--- config.mk ---
export PLATFORM = ihp-sg13g2
export DESIGN_NAME = tnn_neuron_serial
export DESIGN_NICKNAME = d
export VERILOG_FILES = /design/src/rtl/tnn_pkg.sv /design/src/rtl/tnn_lane_adder.sv /design/src/rtl/tnn_neuron_serial.sv
export SDC_FILE = /design/constraint.sdc
export NUM_CORES = 1
export LEC_CHECK = 0
export BUFFER_PORTS_ARGS = -buffer_cell sg13g2_buf_4
export CAP_MARGIN = 20
export CORE_MARGIN = 22
export CORE_UTILIZATION = 29
export CTS_CLUSTER_SIZE = 7
export DETAILED_ROUTE_END_ITERATION = 12
export PLACE_DENSITY = 0.5
export SYNTH_ARGS = -nofsm -noshare
export SYNTH_HDL_FRONTEND = slang
export SYNTH_SLANG_ARGS = --single-unit
--- constraint.sdc ---
create_clock -name clk -period 2.1 [get_ports clk]
set_input_delay 0 -clock clk [delete_from_list [all_inputs] [get_ports clk]]
set_output_delay 0 -clock clk [all_outputs]
set_load 0.05 [all_outputs]
--- src/rtl/tnn_pkg.sv ---
// Shared types and sizing helpers for the serial ternary neuron.
package tnn_pkg;

    typedef enum logic [1:0] {
        IDLE,
        ACCUM,
        DONE
    } state_e;

    // Signed width that holds +/- n*(2^w-1) exactly.
    function automatic int acc_width(input int n, input int w);
        return $clog2(n * ((1 << w) - 1) + 1) + 1;
    endfunction

    function automatic int num_beats(input int n, input int lanes);
        return (n + lanes - 1) / lanes;
    endfunction

endpackage

--- src/rtl/tnn_lane_adder.sv ---
// Combinational signed partial sum of LANES activations with +1/-1 weights.
module tnn_lane_adder
    import tnn_pkg::*;
#(
    parameter int LANES = 1,
    parameter int IN_W  = 2,
    parameter int ACC_W = 6
) (
    input  logic [LANES*IN_W-1:0]   act,
    input  logic [LANES-1:0]        pos,
    input  logic [LANES-1:0]        lane_vld,
    output logic signed [ACC_W-1:0] psum
);

    always_comb begin
        psum = '0;
        for (int l = 0; l < LANES; l++) begin
            if (lane_vld[l]) begin
                if (pos[l]) begin
                    psum = psum + ACC_W'(act[l*IN_W +: IN_W]);
                end else begin
                    psum = psum - ACC_W'(act[l*IN_W +: IN_W]);
                end
            end
        end
    end

endmodule

--- src/rtl/tnn_neuron_serial.sv ---
// Exact ternary-weighted neuron, LANES activations per cycle, valid/ready on both sides.
module tnn_neuron_serial
    import tnn_pkg::*;
#(
    parameter int                  N_INPUTS  = 7,
    parameter int                  IN_W      = 2,
    parameter int                  LANES     = 1,
    parameter logic [N_INPUTS-1:0] POS_MASK  = 7'b1011101,
    parameter int                  THRESHOLD = 0,
    localparam int                 ACC_W     = acc_width(N_INPUTS, IN_W)
) (
    input  logic                     clk,
    input  logic                     rst,
    input  logic                     in_valid,
    output logic                     in_ready,
    input  logic [N_INPUTS*IN_W-1:0] in_data,
    output logic                     out_valid,
    input  logic                     out_ready,
    output logic                     out_bit,
    output logic [ACC_W-1:0]         out_sum
);

    localparam int K     = num_beats(N_INPUTS, LANES);
    localparam int PAD_N = K * LANES;
    localparam int IDX_W = (K > 1) ? $clog2(K) : 1;
    localparam logic signed [ACC_W:0] THR_X = (ACC_W + 1)'(THRESHOLD);

    state_e                    state_q, state_d;
    logic [N_INPUTS*IN_W-1:0]  data_q, data_d;
    logic signed [ACC_W-1:0]   acc_q, acc_d;
    logic signed [ACC_W-1:0]   sum_q, sum_d;
    logic [IDX_W-1:0]          idx_q, idx_d;
    logic                      bit_q, bit_d;

    logic [PAD_N*IN_W-1:0]     data_pad;
    logic [PAD_N-1:0]          mask_pad;
    logic [LANES*IN_W-1:0]     lane_act;
    logic [LANES-1:0]          lane_pos;
    logic [LANES-1:0]          lane_vld;
    logic signed [ACC_W-1:0]   psum;
    logic signed [ACC_W-1:0]   acc_next;
    int                        base_lane;

    // Zero-padded to a whole number of beats so the last beat can slice past N_INPUTS.
    assign data_pad = (PAD_N * IN_W)'(data_q);
    assign mask_pad = PAD_N'(POS_MASK);

    always_comb begin
        base_lane = int'(idx_q) * LANES;
        lane_act  = (LANES * IN_W)'(data_pad >> (base_lane * IN_W));
        lane_pos  = LANES'(mask_pad >> base_lane);
        for (int l = 0; l < LANES; l++) begin
            lane_vld[l] = (base_lane + l) < N_INPUTS;
        end
    end

    tnn_lane_adder #(
        .LANES (LANES),
        .IN_W  (IN_W),
        .ACC_W (ACC_W)
    ) u_lane_adder (
        .act      (lane_act),
        .pos      (lane_pos),
        .lane_vld (lane_vld),
        .psum     (psum)
    );

    assign acc_next = acc_q + psum;

    always_comb begin
        state_d   = state_q;
        data_d    = data_q;
        acc_d     = acc_q;
        idx_d     = idx_q;
        sum_d     = sum_q;
        bit_d     = bit_q;
        in_ready  = 1'b0;
        out_valid = 1'b0;
        case (state_q)
            IDLE: begin
                in_ready = 1'b1;
                if (in_valid) begin
                    data_d  = in_data;
                    acc_d   = '0;
                    idx_d   = '0;
                    state_d = ACCUM;
                end
            end
            ACCUM: begin
                acc_d = acc_next;
                idx_d = idx_q + 1'b1;
                if (idx_q == IDX_W'(K - 1)) begin
                    sum_d   = acc_next;
                    bit_d   = $signed({acc_next[ACC_W-1], acc_next}) >= THR_X;
                    state_d = DONE;
                end
            end
            DONE: begin
                out_valid = 1'b1;
                if (out_ready) begin
                    state_d = IDLE;
                end
            end
            default: state_d = IDLE;
        endcase
    end

    always_ff @(posedge clk) begin
        if (rst) begin
            state_q <= IDLE;
            data_q  <= '0;
            acc_q   <= '0;
            idx_q   <= '0;
            sum_q   <= '0;
            bit_q   <= 1'b0;
        end else begin
            state_q <= state_d;
            data_q  <= data_d;
            acc_q   <= acc_d;
            idx_q   <= idx_d;
            sum_q   <= sum_d;
            bit_q   <= bit_d;
        end
    end

    assign out_sum = sum_q;
    assign out_bit = bit_q;

endmodule

--- ihp-sg13g2_excerpts/config.mk ---
# Excerpt of ihp-sg13g2/config.mk
# The design's config.mk overrides what is set with ?=.
export DONT_USE_CELLS += \
sg13g2_lgcp_1 \
sg13g2_sighold \
sg13g2_slgcp_1 \
sg13g2_dfrbp_2
export IO_PLACER_V ?= Metal2
export IO_PLACER_H ?= Metal3
export MIN_ROUTING_LAYER    ?= Metal2
export MAX_ROUTING_LAYER    ?= Metal5
--- ihp-sg13g2_excerpts/tech.lef ---
# Excerpt of ihp-sg13g2/lef/sg13g2_tech.lef
LAYER Metal1
  TYPE ROUTING ;
  DIRECTION HORIZONTAL ;
  PITCH 0.42 ;
  WIDTH 0.16 ;
END Metal1
LAYER Metal2
  TYPE ROUTING ;
  DIRECTION VERTICAL ;
  PITCH 0.48 ;
  WIDTH 0.20 ;
END Metal2
LAYER Metal3
  TYPE ROUTING ;
  DIRECTION HORIZONTAL ;
  PITCH 0.42 ;
  WIDTH 0.20 ;
END Metal3
LAYER Metal4
  TYPE ROUTING ;
  DIRECTION VERTICAL ;
  PITCH 0.48 ;
  WIDTH 0.20 ;
END Metal4
LAYER Metal5
  TYPE ROUTING ;
  DIRECTION HORIZONTAL ;
  PITCH 0.42 ;
  WIDTH 0.20 ;
END Metal5
# Excerpt of ihp-sg13g2/lef/sg13g2_stdcell.lef
SITE CoreSite
  CLASS CORE ;
  SIZE 0.48 BY 3.78 ;
END CoreSite
--- ihp-sg13g2_excerpts/setRC.tcl ---
# Excerpt of ihp-sg13g2/setRC.tcl
# Resistance in kohm and capacitance in pF, per um of wire. Final timing uses extracted values instead.
set_layer_rc -layer Metal2 -resistance 2.53519E-03 -capacitance 1.69121E-04
set_layer_rc -layer Metal3 -resistance 1.54329E-03 -capacitance 1.82832E-04
set_layer_rc -layer Metal4 -resistance 6.31424E-04 -capacitance 1.66454E-04
set_layer_rc -layer Metal5 -resistance 6.84051E-04 -capacitance 8.57431E-05
set_wire_rc -signal -resistance 2.07259E-03 -capacitance 1.73072E-04
set_wire_rc -clock -resistance 2.48603E-03 -capacitance 1.44812E-04
--- ihp-sg13g2_excerpts/cells.lib ---
/* An excerpt, not the whole library; the values are those that the flow read. It holds, for a
   selection of cell families, the type with the most instances after synthesis (run 1). Some cells
   of the worst setup path after synthesis (run 1) are included. Some of that path's arcs have their
   delay table, in full. Where several tables fit an arc's edges, the slowest sets its delay; tables
   that set no delay on this path are left out. Further tables are examples, with their first few
   index points only. Everything else is left out. */
/* ihp-sg13g2/lib/sg13g2_stdcell_typ_1p20V_25C.lib */
library (sg13g2_stdcell_typ_1p20V_25C) {
  delay_model : table_lookup;
  capacitive_load_unit (1,pf);
  leakage_power_unit : "1pW";
  time_unit : "1ns";
  voltage_unit : "1V";
  nom_temperature : 25;
  nom_voltage : 1.2;
  operating_conditions (sg13g2_stdcell_typ_1p20V_25C) {
    process : 1;
    temperature : 25;
    voltage : 1.2;
  }
  lu_table_template (TIMING_DELAY_7x7ds1) {
    variable_1 : input_net_transition;
    variable_2 : total_output_net_capacitance;
  }
  power_lut_template (passive_POWER_7x1ds1) {
    variable_1 : input_transition_time;
  }
  cell (sg13g2_a21o_1) {
    area : 12.7008;
    pin (X) {
      direction : "output";
      function : "((A1*A2)+B1)";
      timing () {
        related_pin : "A2";
        timing_sense : positive_unate;
        timing_type : combinational;
        when : "!B1";
        cell_rise (TIMING_DELAY_7x7ds1) {
          index_1 ("0.0186, 0.0966, 0.174, 0.3294, 0.6408, 1.263, 2.5074");
          index_2 ("0.001, 0.0234, 0.039, 0.0648, 0.108, 0.18, 0.3");
          values ( \
            "0.0846909, 0.155278, 0.199183, 0.271057, 0.390935, 0.59023, 0.922085", \
            "0.117911, 0.188922, 0.232824, 0.304773, 0.424575, 0.62442, 0.95584", \
            "0.142171, 0.214277, 0.258252, 0.330322, 0.450171, 0.649512, 0.981379", \
            "0.17877, 0.252846, 0.296815, 0.3688, 0.488619, 0.687889, 1.01985", \
            "0.232075, 0.311295, 0.355585, 0.427341, 0.546953, 0.74658, 1.07855", \
            "0.304253, 0.394796, 0.439326, 0.510855, 0.629981, 0.829792, 1.16153", \
            "0.400099, 0.509819, 0.556676, 0.629451, 0.749362, 0.949057, 1.28164" \
          );
        }
      }
    }
    pin (A1) {
      direction : "input";
      capacitance : 0.00271758;
      rise_capacitance : 0.00270998;
      fall_capacitance : 0.00272519;
    }
    pin (A2) {
      direction : "input";
      capacitance : 0.00280734;
      rise_capacitance : 0.00285139;
      fall_capacitance : 0.00276328;
    }
    pin (B1) {
      direction : "input";
      capacitance : 0.00263163;
      rise_capacitance : 0.00269596;
      fall_capacitance : 0.00256731;
    }
  }
  cell (sg13g2_a21oi_1) {
    area : 9.072;
    cell_leakage_power : 114.477;
    pin (Y) {
      direction : "output";
      function : "!((A1*A2)+B1)";
    }
    pin (A1) {
      direction : "input";
      capacitance : 0.00301392;
      rise_capacitance : 0.00298592;
      fall_capacitance : 0.00304192;
    }
    pin (A2) {
      direction : "input";
      capacitance : 0.00304949;
      rise_capacitance : 0.00309582;
      fall_capacitance : 0.00300316;
    }
    pin (B1) {
      direction : "input";
      capacitance : 0.00287829;
      rise_capacitance : 0.0029488;
      fall_capacitance : 0.00280779;
    }
  }
  cell (sg13g2_dfrbpq_1) {
    area : 48.9888;
    cell_leakage_power : 510.516;
    pin (Q) {
      direction : "output";
      function : "IQ";
    }
    pin (CLK) {
      direction : "input";
      capacitance : 0.00276968;
      rise_capacitance : 0.00296935;
      fall_capacitance : 0.00253673;
      internal_power () {
        rise_power (passive_POWER_7x1ds1) {
          index_1 ("0.0186, 0.0966");
          values ( \
            "0.0110468, 0.0106605" \
          );
        }
      }
    }
    pin (D) {
      direction : "input";
      capacitance : 0.00141962;
      rise_capacitance : 0.00140953;
      fall_capacitance : 0.00142972;
    }
    pin (RESET_B) {
      direction : "input";
      capacitance : 0.00508666;
      rise_capacitance : 0.00509659;
      fall_capacitance : 0.00507838;
    }
    ff (IQ,IQN) {
      clear : "RESET_B'";
      clocked_on : "CLK";
      next_state : "D";
    }
  }
  cell (sg13g2_nand2_1) {
    area : 7.2576;
    cell_leakage_power : 81.2456;
    pin (Y) {
      direction : "output";
      function : "!(A*B)";
    }
    pin (A) {
      direction : "input";
      capacitance : 0.00288593;
      rise_capacitance : 0.00292764;
      fall_capacitance : 0.00284422;
    }
    pin (B) {
      direction : "input";
      capacitance : 0.00297812;
      rise_capacitance : 0.00309603;
      fall_capacitance : 0.0028602;
    }
  }
  cell (sg13g2_nand3_1) {
    area : 9.072;
    pin (Y) {
      direction : "output";
      function : "!(A*B*C)";
      timing () {
        related_pin : "A";
        timing_sense : negative_unate;
        timing_type : combinational;
        cell_fall (TIMING_DELAY_7x7ds1) {
          index_1 ("0.0186, 0.0966, 0.174, 0.3294, 0.6408, 1.263, 2.5074");
          index_2 ("0.001, 0.0234, 0.039, 0.0648, 0.108, 0.18, 0.3");
          values ( \
            "0.0439296, 0.180243, 0.273306, 0.426913, 0.684112, 1.11264, 1.82685", \
            "0.0694206, 0.217081, 0.310674, 0.464647, 0.722055, 1.15111, 1.86538", \
            "0.0856332, 0.252329, 0.347774, 0.502035, 0.759518, 1.18809, 1.90242", \
            "0.108146, 0.311207, 0.416124, 0.575859, 0.834069, 1.2623, 1.97746", \
            "0.140848, 0.401689, 0.527262, 0.708536, 0.98259, 1.41476, 2.12781", \
            "0.187646, 0.531913, 0.692326, 0.915855, 1.23504, 1.70455, 2.43509", \
            "0.254861, 0.712685, 0.926169, 1.21319, 1.61689, 2.17871, 2.99382" \
          );
        }
      }
    }
    pin (A) {
      direction : "input";
      capacitance : 0.00287977;
      rise_capacitance : 0.00291574;
      fall_capacitance : 0.0028438;
    }
    pin (B) {
      direction : "input";
      capacitance : 0.00300949;
      rise_capacitance : 0.00311491;
      fall_capacitance : 0.00290407;
    }
    pin (C) {
      direction : "input";
      capacitance : 0.00297917;
      rise_capacitance : 0.00310025;
      fall_capacitance : 0.00285809;
    }
  }
  cell (sg13g2_nor2_1) {
    area : 7.2576;
    cell_leakage_power : 82.9235;
    pin (Y) {
      direction : "output";
      function : "!(A+B)";
    }
    pin (A) {
      direction : "input";
      capacitance : 0.00304068;
      rise_capacitance : 0.00301218;
      fall_capacitance : 0.00306918;
    }
    pin (B) {
      direction : "input";
      capacitance : 0.00291906;
      rise_capacitance : 0.00299277;
      fall_capacitance : 0.00284534;
    }
  }
  cell (sg13g2_o21ai_1) {
    area : 9.072;
    cell_leakage_power : 126.64;
    pin (Y) {
      direction : "output";
      function : "!((A1+A2)*B1)";
    }
    pin (A1) {
      direction : "input";
      capacitance : 0.00337155;
      rise_capacitance : 0.00346418;
      fall_capacitance : 0.00327892;
    }
    pin (A2) {
      direction : "input";
      capacitance : 0.0033406;
      rise_capacitance : 0.00352754;
      fall_capacitance : 0.00315366;
    }
    pin (B1) {
      direction : "input";
      capacitance : 0.00320963;
      rise_capacitance : 0.00329962;
      fall_capacitance : 0.00311964;
    }
  }
}
; ---- Word level (Yosys, flattened, before mapping)
; Index checks and enable logic that the tools add are counted.
[word_totals]
word_cells = 37
ff_bits = 32
output_inout_bits = 9
inputBits = 18
[classes]
n_mux = 12
addsub = 3
n_eq_ne = 6
shift = 2
magnitude_cmp = 2
reduce_logical = 6
[op_table]
columns = cell, count
row1 = two-way mux 6 bit, 3
row2 = >> shifter 14 x 4 -> 2 bit, 1
row3 = case mux 6 bit (2 select lines), 1
row4 = >> shifter 7 x 3 -> 1 bit (first input constant), 1
row5 = adder 6 bit, 1
row6 = >= comparator 6 x 1 -> 1 bit (second input constant), 1
row7 = two-way mux 2 bit, 3
row8 = inequality test 2 bit (second input constant), 3
row9 = case mux 2 bit (3 select lines), 1
row10 = case mux 3 bit (2 select lines), 1
row11 = AND reduction 2 bit, 3
row12 = adder 3 x 1 -> 3 bit (second input constant), 1
row13 = == test 3 bit (second input constant), 1
row14 = less-than comparator 3 bit (second input constant), 1
row15 = two-way mux 3 bit, 1
row16 = AND reduction 3 bit, 1
row17 = subtractor 1 x 2 -> 3 bit (first input constant), 1
row18 = == test 2 x 1 -> 1 bit (second input constant), 1
row19 = == test 2 bit (second input constant), 1
row20 = logical NOT 2 bit, 1
row21 = two-way mux 1 bit, 2
row22 = nonzero test 2 bit, 1

; ---- Depth between registers and ports, before layout
; Gate-level depths: netlist (run 1).
[logic_depth]
word_depth = 6
mapped_depth = 10
depth_no_buf = 8

; ---- Hierarchy
; Synthesis (run 1) repeated with hierarchy kept, for this count alone.
[hier_totals]
hier_cells = 232
area_unflattened_um2 = 3436.3
[modules_own_cells]
columns = mod, instances, seq_area_each_um2, cells_each, area_each_um2
row1 = tnn_neuron_serial, 1, 1567.6, 221, 3334.7
row2 = tnn_lane_adder, 1, 0.0, 11, 101.6

; ---- Least setup slack after synthesis (run 1)
; No wires, ideal clock.
[synth_path]
kind = reg-to-reg
start = register idx_q[1]
end = register sum_q[5] (netlist: out_sum[5])
stages_incl_launch_ff = 10
arrival_ps = 1525
required_time_ps = 1983
path_slack_ps = 458
n_path_buf = 1
setup_ps = 117
synth_period_minus_slack_ps = 1642
path_cell_list = dfrbpq_1 > buf_16 > mux2_1 > a22oi_1 > nand3_1 > o21ai_1 > and4_1 > mux2_2 > xor2_1 > a21o_1
[synth_via]
elab_chain_cells = 5
word_cells_on_any_way = 9
cone_classes = add/sub (2) / order compare (1) / eq/ne (1) / shift (2) / mux (2) / reduce/logical (1)
[synth_rtl]
columns = item, line
row1 = start: declaration, tnn_neuron_serial.sv:32  ; logic [IDX_W-1:0] idx_q, idx_d;
row2 = start signal: assignment, tnn_neuron_serial.sv:120  ; idx_q <= idx_d;
row3 = >> shifter 14 x 4 -> 2 bit, tnn_neuron_serial.sv:50  ; lane_act = (LANES * IN_W)'(data_pad >> (base_lane * IN_W));
row4 = subtractor 1 x 2 -> 3 bit, tnn_lane_adder.sv:22  ; psum = psum - ACC_W'(act[l*IN_W +: IN_W]);
row5 = two-way mux 6 bit, tnn_lane_adder.sv:19  ; if (pos[l]) begin
row6 = two-way mux 6 bit, tnn_lane_adder.sv:18  ; if (lane_vld[l]) begin
row7 = adder 6 bit, tnn_neuron_serial.sv:68  ; assign acc_next = acc_q + psum;
row8 = end signal: assignment, tnn_neuron_serial.sv:121  ; sum_q <= sum_d;
row9 = end: declaration, tnn_neuron_serial.sv:31  ; logic signed [ACC_W-1:0] sum_q, sum_d;
; Several ways; a longest one is shown, not always the timed one.
; A chain may end at the register's enable or synchronous reset.

; ---- Worst setup path after layout (run 1)
; Same ends and word-level chain as after synthesis.

; ---- Cells and area after synthesis (run 1), for the excerpt's cell types
[synth_cells_by_type]
columns = cell, count, area_um2
row1 = nand2_1, 44, 319.3
row2 = dfrbpq_1, 32, 1567.6
row3 = a21oi_1, 23, 208.7
row4 = nor2_1, 21, 152.4
row5 = o21ai_1, 19, 172.4
row6 = nand3_1, 7, 63.5
row7 = a21o_1, 3, 38.1
row8 = types not in the excerpt (21), 77, 910.3
row9 = all cells, 226, 3432.4

; ---- Cell delays on the worst setup path before layout (run 1)
; No wires, ideal clock.
[synth_path_start]
kind = reg-to-reg
launch_clk_at_ns = 0.0000
[synth_path_arcs]
columns = cell, arc, edge_in_out, input_slew_ns, fanout, load_cap_pF, arc_delay_ns
row1 = dfrbpq_1, CLK->Q, rise->rise, 0.0000, 5, 0.0356, 0.2463
row2 = buf_16, A->X, rise->rise, 0.1520, 10, 0.0351, 0.1181
row3 = mux2_1, S->X, rise->fall, 0.0290, 1, 0.0030, 0.1491
row4 = a22oi_1, A2->Y, fall->rise, 0.0355, 2, 0.0060, 0.0974
row5 = nand3_1, A->Y, rise->fall, 0.0921, 4, 0.0120, 0.1398
row6 = o21ai_1, A2->Y, fall->rise, 0.1287, 6, 0.0184, 0.2286
row7 = and4_1, D->X, rise->rise, 0.2209, 1, 0.0029, 0.2050
row8 = mux2_2, A1->X, rise->rise, 0.0405, 3, 0.0119, 0.1143
row9 = xor2_1, B->X, rise->rise, 0.0468, 2, 0.0060, 0.1147
row10 = a21o_1, A2->X, rise->rise, 0.0801, 1, 0.0014, 0.1122
[synth_path_end]
arrival_ns = 1.5255
required_time_ns = 1.9831
path_slack_ns = 0.4577

==> results of run 1 <==
[worst paths after layout]
path / slack (ns) / start / cells after the start / endpoint
setup / recovery: 0.25 / idx_q[1] / 9 / out_sum[5]
hold / removal: 0.11 / in_valid / 4 / data_pad[3]
setup reg to reg: 0.25 / idx_q[1] / 9 / out_sum[5]
hold reg to reg: 0.29 / out_sum[4] / 2 / out_sum[4]
[layout make-up]
| cell class | count | area [um2] | share of cell area, % |
|---|---|---|---|
| clock buffer | 9 | 130.6 | 2.993 |
| inverter | 11 | 59.88 | 1.372 |
| multi-input combinational | 172 | 1640 | 37.57 |
| sequential | 32 | 1568 | 35.91 |
| tie | 32 | 232.2 | 5.320 |
| timing repair buffer | 55 | 734.8 | 16.83 |
[Yosys cell counts (all sizes together)]
master,n
nor4,2
and4,1
xor2,1
nand3b,1
a21o,3
and2,7
nor2b,4
nand2b,3
nor3,3
nand3,7
inv,11
xnor2,6
a22oi,13
nand2,44
dfrbpq,32
or3,1
tiehi,1
nand4,1
nor2,21
buf,10
and3,2
a21oi,23
mux2,10
o21ai,19
[what timing repair did]
action / 4_1_cts / 5_1_grt
gates resized for setup: 0 / 0
hold endpoints to repair: 16 / 0
hold buffers: 16 / 0
[worst max-delay path: stages, from the launching register on]
cell	delay, ns
dfrbpq_1	0.22
buf_2	0.16
mux2_1	0.18
a22oi_1	0.11
nand3_1	0.17
o21ai_1	0.29
and4_1	0.22
mux2_2	0.12
xor2_1	0.13
a21o_1	0.12
[logic make-up after synthesis]
kind of cell / Yosys count / share of synthesized area [%]
buffers and inverters: 21 / 6.343
xor gates and xnor gates: 7 / 2.960
DFF: 32 / 45.67
muxes: 10 / 5.550
other: 1 / 0.2114
and+or+nand+nor: 97 / 22.94
AOI/OAI and AO/OA: 58 / 16.32
[through the flow]
| stage | worst slack [ns] | power, mW | instance area [um2] | hold WS [ns] | instances |
|---|---|---|---|---|---|
| final | 0.2523 | 1.282 | 4365 | 0.1052 | 311 |
| after global routing | 0.09905 | 1.334 | 4365 | 0.1025 | 311 |
| after CTS | 0.2293 | 1.296 | 4365 | 0.1012 | 311 |
| after detailed placement | 0.2431 | 0.9753 | 3974 | 0.1564 | 286 |
| after global placement | 0.3011 | 0.9751 | 3974 | 0.1561 | 286 |
| after floorplan | 0.4577 | 0.9404 | 3658 | 0.1020 | 257 |
[per-layer routing]
metal   vias to the layer above  share of wire [%]
Metal5                        -                  0
Metal4                        0                1.9
Metal3                       16                 45
Metal2                      751                 53
Metal1                      937                  -
[flip-flops by register name, indices dropped and copies added, names as in the netlist]
signal and count:
out_sum 6, state_q 2, idx_q 3, data_pad 14, out_bit 1, acc_q 6
[power by group]
group / switching [mW] / internal [mW]
combinational: 0.0636 / 0.0614
clock: 0.142 / 0.156
sequential: 0.0103 / 0.847
==> flow_summary.yaml, run 1 <==
outcome:
  status: "finished, final reports clean"
clock_tree:
  clk_pin_slew_ns: 0.04
  clk_path_buf_depth: 2
  cts_tree: "done"
  cts_inserted_buffers: 9
  clock-sinks: 32
  cts-root-buf: "buf_4"
  htreeDepth: 3
  clock_latency_ns: 0.22
  cts_setup_buffers: 0
synth:
  syn_area_um2: 3433
  syn_avg_cell_area_um2: 15.19
  ys_top_cells_by_area: "dfrbpq_1 46%, nand2_1 9.3%, a21oi_1 6.1%"
  synth_top_area_cell: "dfrbpq_1"
  synth.distinct_cells: 28
  synth_top_cell_area_share_pct: 45.67
  yosysWarnings: 1
  synth-seq-cells: 32
  synthCells: 226
  synth_seq_area_share_pct: 45.67
cells_and_area:
  final_common_cell: "nand2_1"
  fillCellCount: 766
  nNetsFinal: 331
  drive_above_1_share_pct: 13.18
  final_core_util_pct: 38.02
  final_cell_mix: "44 x nand2_1, 35 x buf_4, 32 x dfrbpq_1, 32 x tiehi, 23 x a21oi_1"
  diodes: 0
  area_growth_pct: 27.17
sta:
  drv_fanout: 0
  period_share_pct: 87.99
  fin_skew_ns: 0.002119
  finalCriticalPeriod_ns: 1.848
  drv_slew: 0
  hold_viol: 0
  rsz0062_at_grt: "no"
  slew_headroom_pct: 83.00
  fmax_ghz: 0.5412
  setup_viol_count_final: 0
  tightest_slew_ns: 0.4262
  finalSetupTns_ns: 0
placement:
  port_buffers: 26
  gp_congestion: 0.5000
  hpwlAfterDp_um: 5131
critical_path:
  crit_type: "register to register"
  worstPathArrival_ns: 1.95
  critPathCaptureType: "register"
  cp.required_ns: 2.21
  cp_max_fo: 8
  cp-start-kind: "register"
global_routing:
  grtUsagemetal4_pct: 0
  grt_usage_pct: 4.012
  grt_pass1_wl_um: 10530
  overflow: 0
  busiest_layer: "Metal2"
  grt_pass1_vias: 1750
  use_metal3_pct: 6.505
  grt_util_metal2_pct: 9.939
  antenna_found_initial: 0
  grt_max_degree: 9
floorplanning:
  ios: 27
  die_h_um: 152.8
  die_w_um: 152.8
  die-area_um2: 23350
  fp-row-count: 28
  core_area_um2: 11480
  taps: 0
  initial_utilization_pct: 29.90
routing:
  wl_per_cell_um: 20.92
  ant_nets: 0
  drt_iter0_markers: 93
  vias: 1704
  drc_errors: 0
  vias_per_cell: 5.479
  drt_first_pass_iters: 4
  wl_metal3_um: 2901
  wl_metal4_um: 126
  wirelength_metal2_um: 3476
  wl_um: 6505
flow_run:
  drv_cap: 0
pwr:
  p_per_area_nw_per_um2: 293.7
  leakage_nw: 461.2
  peakVddDrop_mv: 3.595
hold_path:
  hp-class: "primary input to register"
Power figures use the tool's default switching activity.
==> run 2: changes to the inputs <==
Settings changed: RECOVER_POWER set to 100, REMOVE_ABC_BUFFERS set to 1, SETUP_SLACK_MARGIN set to 0.02.
==> flow_summary.yaml, run 2 (synthesis results as in run 1) <==
sta:
  slew_headroom_pct: 85.33
  hold_viol: 0
  tightest_slew_ns: 0.3678
  hold_ws_ns: 0.04643
  period_share_pct: 89.52
  fin_skew_ns: 0.004109
  drv_slew: 0
  drv_fanout: 0
  finalCriticalPeriod_ns: 1.880
  setup_viol_count_final: 0
  finalSetupTns_ns: 0
  rsz0062_at_grt: "no"
  fmax_ghz: 0.5320
routing:
  vias: 1718
  vias_per_cell: 5.471
  drt_first_pass_iters: 4
  drt_iter0_markers: 86
  drc_errors: 0
  wl_um: 6350
  wl_per_cell_um: 20.22
  ant_nets: 0
placement:
  hpwlAfterDp_um: 4936
  place_area_um2: 3972
  gp_congestion: 0.4989
  port_buffers: 26
cells_and_area:
  area_growth_pct: 25.63
  final_cell_mix: "44 x nand2_1, 32 x dfrbpq_1, 32 x tiehi, 26 x buf_4, 25 x buf_1"
  largest_register_ffs: 14
  diodes: 0
  nNetsFinal: 334
  final_cell_area_um2: 4313
  drive_above_1_share_pct: 10.19
  final_common_cell: "nand2_1"
floorplanning:
  die_w_um: 152.8
  die-area_um2: 23350
  ios: 27
  core_area_um2: 11480
  die_h_um: 152.8
  taps: 0
  fp-row-count: 28
  initial_utilization_pct: 29.90
clock_tree:
  cts_tree: "done"
  clk_path_buf_depth: 2
  cts_inserted_buffers: 9
  htreeDepth: 3
  cts-resized-gates: 0
  clock-sinks: 32
  cts-root-buf: "buf_4"
  clock_latency_ns: 0.22
  clk_pin_slew_ns: 0.04
pwr:
  p_per_area_nw_per_um2: 297.4
  leakage_nw: 462.4
  power_mw: 1.282
  power_frac_comb_pct: 9.8
  switching_share_pct: 16.91
  power.internal_mw: 1.065
  peakVddDrop_mv: 3.452
  p_sw_uw: 216.9
  clockPowerShare_pct: 23.4
  pwr-share-seq_pct: 66.8
critical_path:
  cp.required_ns: 2.21
  cp_max_fo: 7
  cp-start-kind: "register"
  critPathCaptureType: "register"
  worstPathArrival_ns: 1.99
  crit_type: "register to register"
global_routing:
  grt_pass1_vias: 1805
  antenna_found_initial: 0
  grt_pass1_wl_um: 10500
  grt_max_degree: 9
  overflow: 0
  grt_usage_pct: 3.974
hold_path:
  hp-class: "primary input to register"
outcome:
  status: "finished, final reports clean"
flow_run:
  drv_cap: 0
run 2: cell types whose count changed in the layout (fill, tap and decap cells not counted):
| cell | before | now |
|---|---|---|
| buf_1 | 12 | 25 |
| buf_4 | 35 | 26 |
| dlygate4sd3_1 | 16 | 15 |
run 2: final timing paths:
path                            startpoint    endpoint  slack [ns]  depth (start not counted)
worst min register to register  out_sum[4]  out_sum[4]        0.28                          2
worst min-delay path                   rst  out_sum[4]        0.05                          4
worst max register to register    idx_q[1]  out_sum[5]        0.22                          9
worst max-delay path              idx_q[1]  out_sum[5]        0.22                          9
run 2: layout make-up:
cell class	count	area [um2]
flip-flops and latches	32	1568
clock buffers	9	130.6
fillers	761	7169
tie cells	32	232.2
multi-input cells	172	1640
inverters	11	59.88
repair buffers	58	682.2
run 2: worst max-delay path, cell delays in order, from the launching register on:
cell and delay (ns):
dfrbpq_1 0.24, buf_1 0.18, mux2_2 0.15, a22oi_1 0.07
o21ai_1 0.25, a22oi_1 0.13, o21ai_1 0.24, mux2_2 0.25
xor2_1 0.12, a21o_1 0.13
run 2: stage by stage:
stage          worst slack, ns  util [%]  instances
2_1_floorplan           0.3107         -        247
3_3_place_gp            0.2684     34.59        286
3_5_place_dp            0.1659     34.59        286
4_1_cts                 0.1391     37.86        310
5_1_grt                0.06943     37.56        314
6_report                0.2201     37.56        314
run 2: power by group through the flow:
stage / combinational, mW / sequential [mW] / clock [mW]
after detailed placement: 0.108 / 0.866 / 0
after global placement: 0.107 / 0.867 / 0
after global routing: 0.141 / 0.857 / 0.339
after floorplan: 0.0632 / 0.865 / 0
final: 0.125 / 0.857 / 0.300
after CTS: 0.126 / 0.857 / 0.313
run 2: repair_timing:
action,in CTS,in global routing
setup buffers,0,4
endpoints found under the setup margin,0,1
endpoints found under the hold margin,15,0
hold buffers,15,0
run 2: metal layers:
metal   part of all wire (%)  GRT usage, %  wire (um)  vias to the layer above
Metal3                    46         6.669       2909                       21
Metal1                     -             -          -                      946
Metal5                     0             0          0                        -
Metal2                    52         9.548       3311                      751
Metal4                   2.0             0        129                        0
==> run 3: changes to the inputs <==
Settings changed: CORE_UTILIZATION 29 to 30, PLACE_DENSITY 0.5 to 0.51.
==> flow_summary.yaml, run 3 (synthesis results as in run 1) <==
outcome:
  status: "finished, final reports clean"
global_routing:
  grt_pass1_vias: 1739
  overflow: 0
  grt_max_degree: 9
  grt_usage_pct: 4.056
  grt_pass1_wl_um: 10110
  antenna_found_initial: 0
critical_path:
  worstPathArrival_ns: 1.98
  critPathCaptureType: "register"
  cp-start-kind: "register"
  cp_max_fo: 8
  reg2reg_slack_ns: 0.23
  reg2reg_depth: 11
  cp.required_ns: 2.21
  rr_endpoint: "out_sum[5]"
  crit_type: "register to register"
  reg2reg_from: "idx_q[1]"
sta:
  setup_viol_count_final: 0
  drv_slew: 0
  fmax_ghz: 0.5343
  drv_fanout: 0
  tightest_slew_ns: 0.4488
  hold_viol: 0
  slew_headroom_pct: 82.10
  rsz0062_at_grt: "no"
  finalSetupTns_ns: 0
  fin_skew_ns: 0.006897
  period_share_pct: 89.13
  finalCriticalPeriod_ns: 1.872
hold_path:
  min_to: "data_pad[12]"
  min_from: "in_valid"
  hp-class: "primary input to register"
  hold_depth: 4
cells_and_area:
  diodes: 0
  nNetsFinal: 331
  multiInputGateArea_um2: 1638
  final_core_util_pct: 38.10
  final_cell_mix: "44 x nand2_1, 32 x dfrbpq_1, 32 x tiehi, 26 x buf_4, 23 x a21oi_1"
  final_common_cell: "nand2_1"
  area_growth_pct: 25.16
  area.sequential_um2: 1568
  stdcell_count: 311
  largest_register_ffs: 14
  drive_above_1_share_pct: 9.646
  fillCellCount: 735
pwr:
  clockPowerShare_pct: 23.4
  p_sw_uw: 215.4
  p_per_area_nw_per_um2: 298.1
  power_frac_comb_pct: 9.7
  power.internal_mw: 1.065
  power_mw: 1.281
  switching_share_pct: 16.82
  leakage_nw: 451.9
  pwr-share-seq_pct: 67.0
  peakVddDrop_mv: 2.253
floorplanning:
  initial_utilization_pct: 30.44
  die_h_um: 151.0
  core_area_um2: 11280
  die_w_um: 151.0
  ios: 27
  fp-row-count: 28
  die-area_um2: 22790
  taps: 0
clock_tree:
  clock-sinks: 32
  clk_path_buf_depth: 2
  clk_pin_slew_ns: 0.04
  cts-root-buf: "buf_4"
  clock_latency_ns: 0.23
  hold_buffers: 16
  cts-resized-gates: 0
  htreeDepth: 3
  cts_inserted_buffers: 9
  cts_setup_buffers: 0
  cts_tree: "done"
flow_run:
  drv_cap: 0
routing:
  wl_per_cell_um: 20.04
  wl_um: 6232
  drt_first_pass_iters: 4
  ant_nets: 0
  drc_errors: 0
  vias: 1655
  drt_iter0_markers: 51
  vias_per_cell: 5.322
placement:
  gp_congestion: 0.4897
  port_buffers: 26
  hpwlAfterDp_um: 4828
  numPlacedInstances: 286
run 3: cell count changes in the layout (fill, tap and decap cells not counted), sizes merged:
| cell | previous run | this run |
|---|---|---|
| dlygate4sd3 | 15 | 16 |
| buf | 52 | 48 |
run 3: stage by stage:
stage	cell area (um2)	hold WS (ns)	setup slack [ns]
2_1_floorplan	3500	0.05272	0.3107
3_3_place_gp	3975	0.1498	0.3798
3_5_place_dp	3975	0.1511	0.3141
4_1_cts	4367	0.1141	0.2913
5_1_grt	4297	0.1274	0.1134
6_report	4297	0.1208	0.2282
run 3: cell type report:
cell class	instances	share of cell area, %
clock buffer	9	3.041
inverter	11	1.394
multi-input combinational	172	38.13
sequential	32	36.49
tie	32	5.405
timing repair buffer	55	15.54
run 3: power groups by stage:
stage / clock network (mW) / logic [mW] / registers, mW
5_1_grt: 0.336 / 0.138 / 0.858
6_report: 0.299 / 0.124 / 0.858
2_1_floorplan: 0 / 0.0632 / 0.865
3_3_place_gp: 0 / 0.107 / 0.867
3_5_place_dp: 0 / 0.107 / 0.867
4_1_cts: 0.310 / 0.126 / 0.857
run 3: worst max path at each step:
stage,start,endpoint,slack (ns),depth (start not counted)
after floorplan,idx_q[1],out_sum[5],0.31,8
final,idx_q[1],out_sum[5],0.23,11
after global placement,idx_q[2],out_sum[5],0.38,10
after CTS,idx_q[2],out_sum[5],0.29,10
after global routing,idx_q[1],out_sum[4],0.11,11
after detailed placement,idx_q[2],out_sum[5],0.31,10
run 3: critical path, stage by stage, from the launching register on:
cell and delay, ns:
dfrbpq_1 0.22, buf_1 0.21, buf_1 0.14, mux2_2 0.19
nand3_1 0.06, nand3_1 0.16, o21ai_1 0.16, buf_1 0.15
nor4_1 0.06, mux2_1 0.16, xor2_1 0.12, a21o_1 0.12
run 3: per-layer routing:
| layer | wire length, um | part of all wire (%) | track usage, % |
|---|---|---|---|
| Metal2 | 3517 | 56 | 10.22 |
| Metal3 | 2689 | 43 | 6.457 |
| Metal4 | 25 | 0.40 | 0 |
| Metal5 | 0 | 0 | 0 |
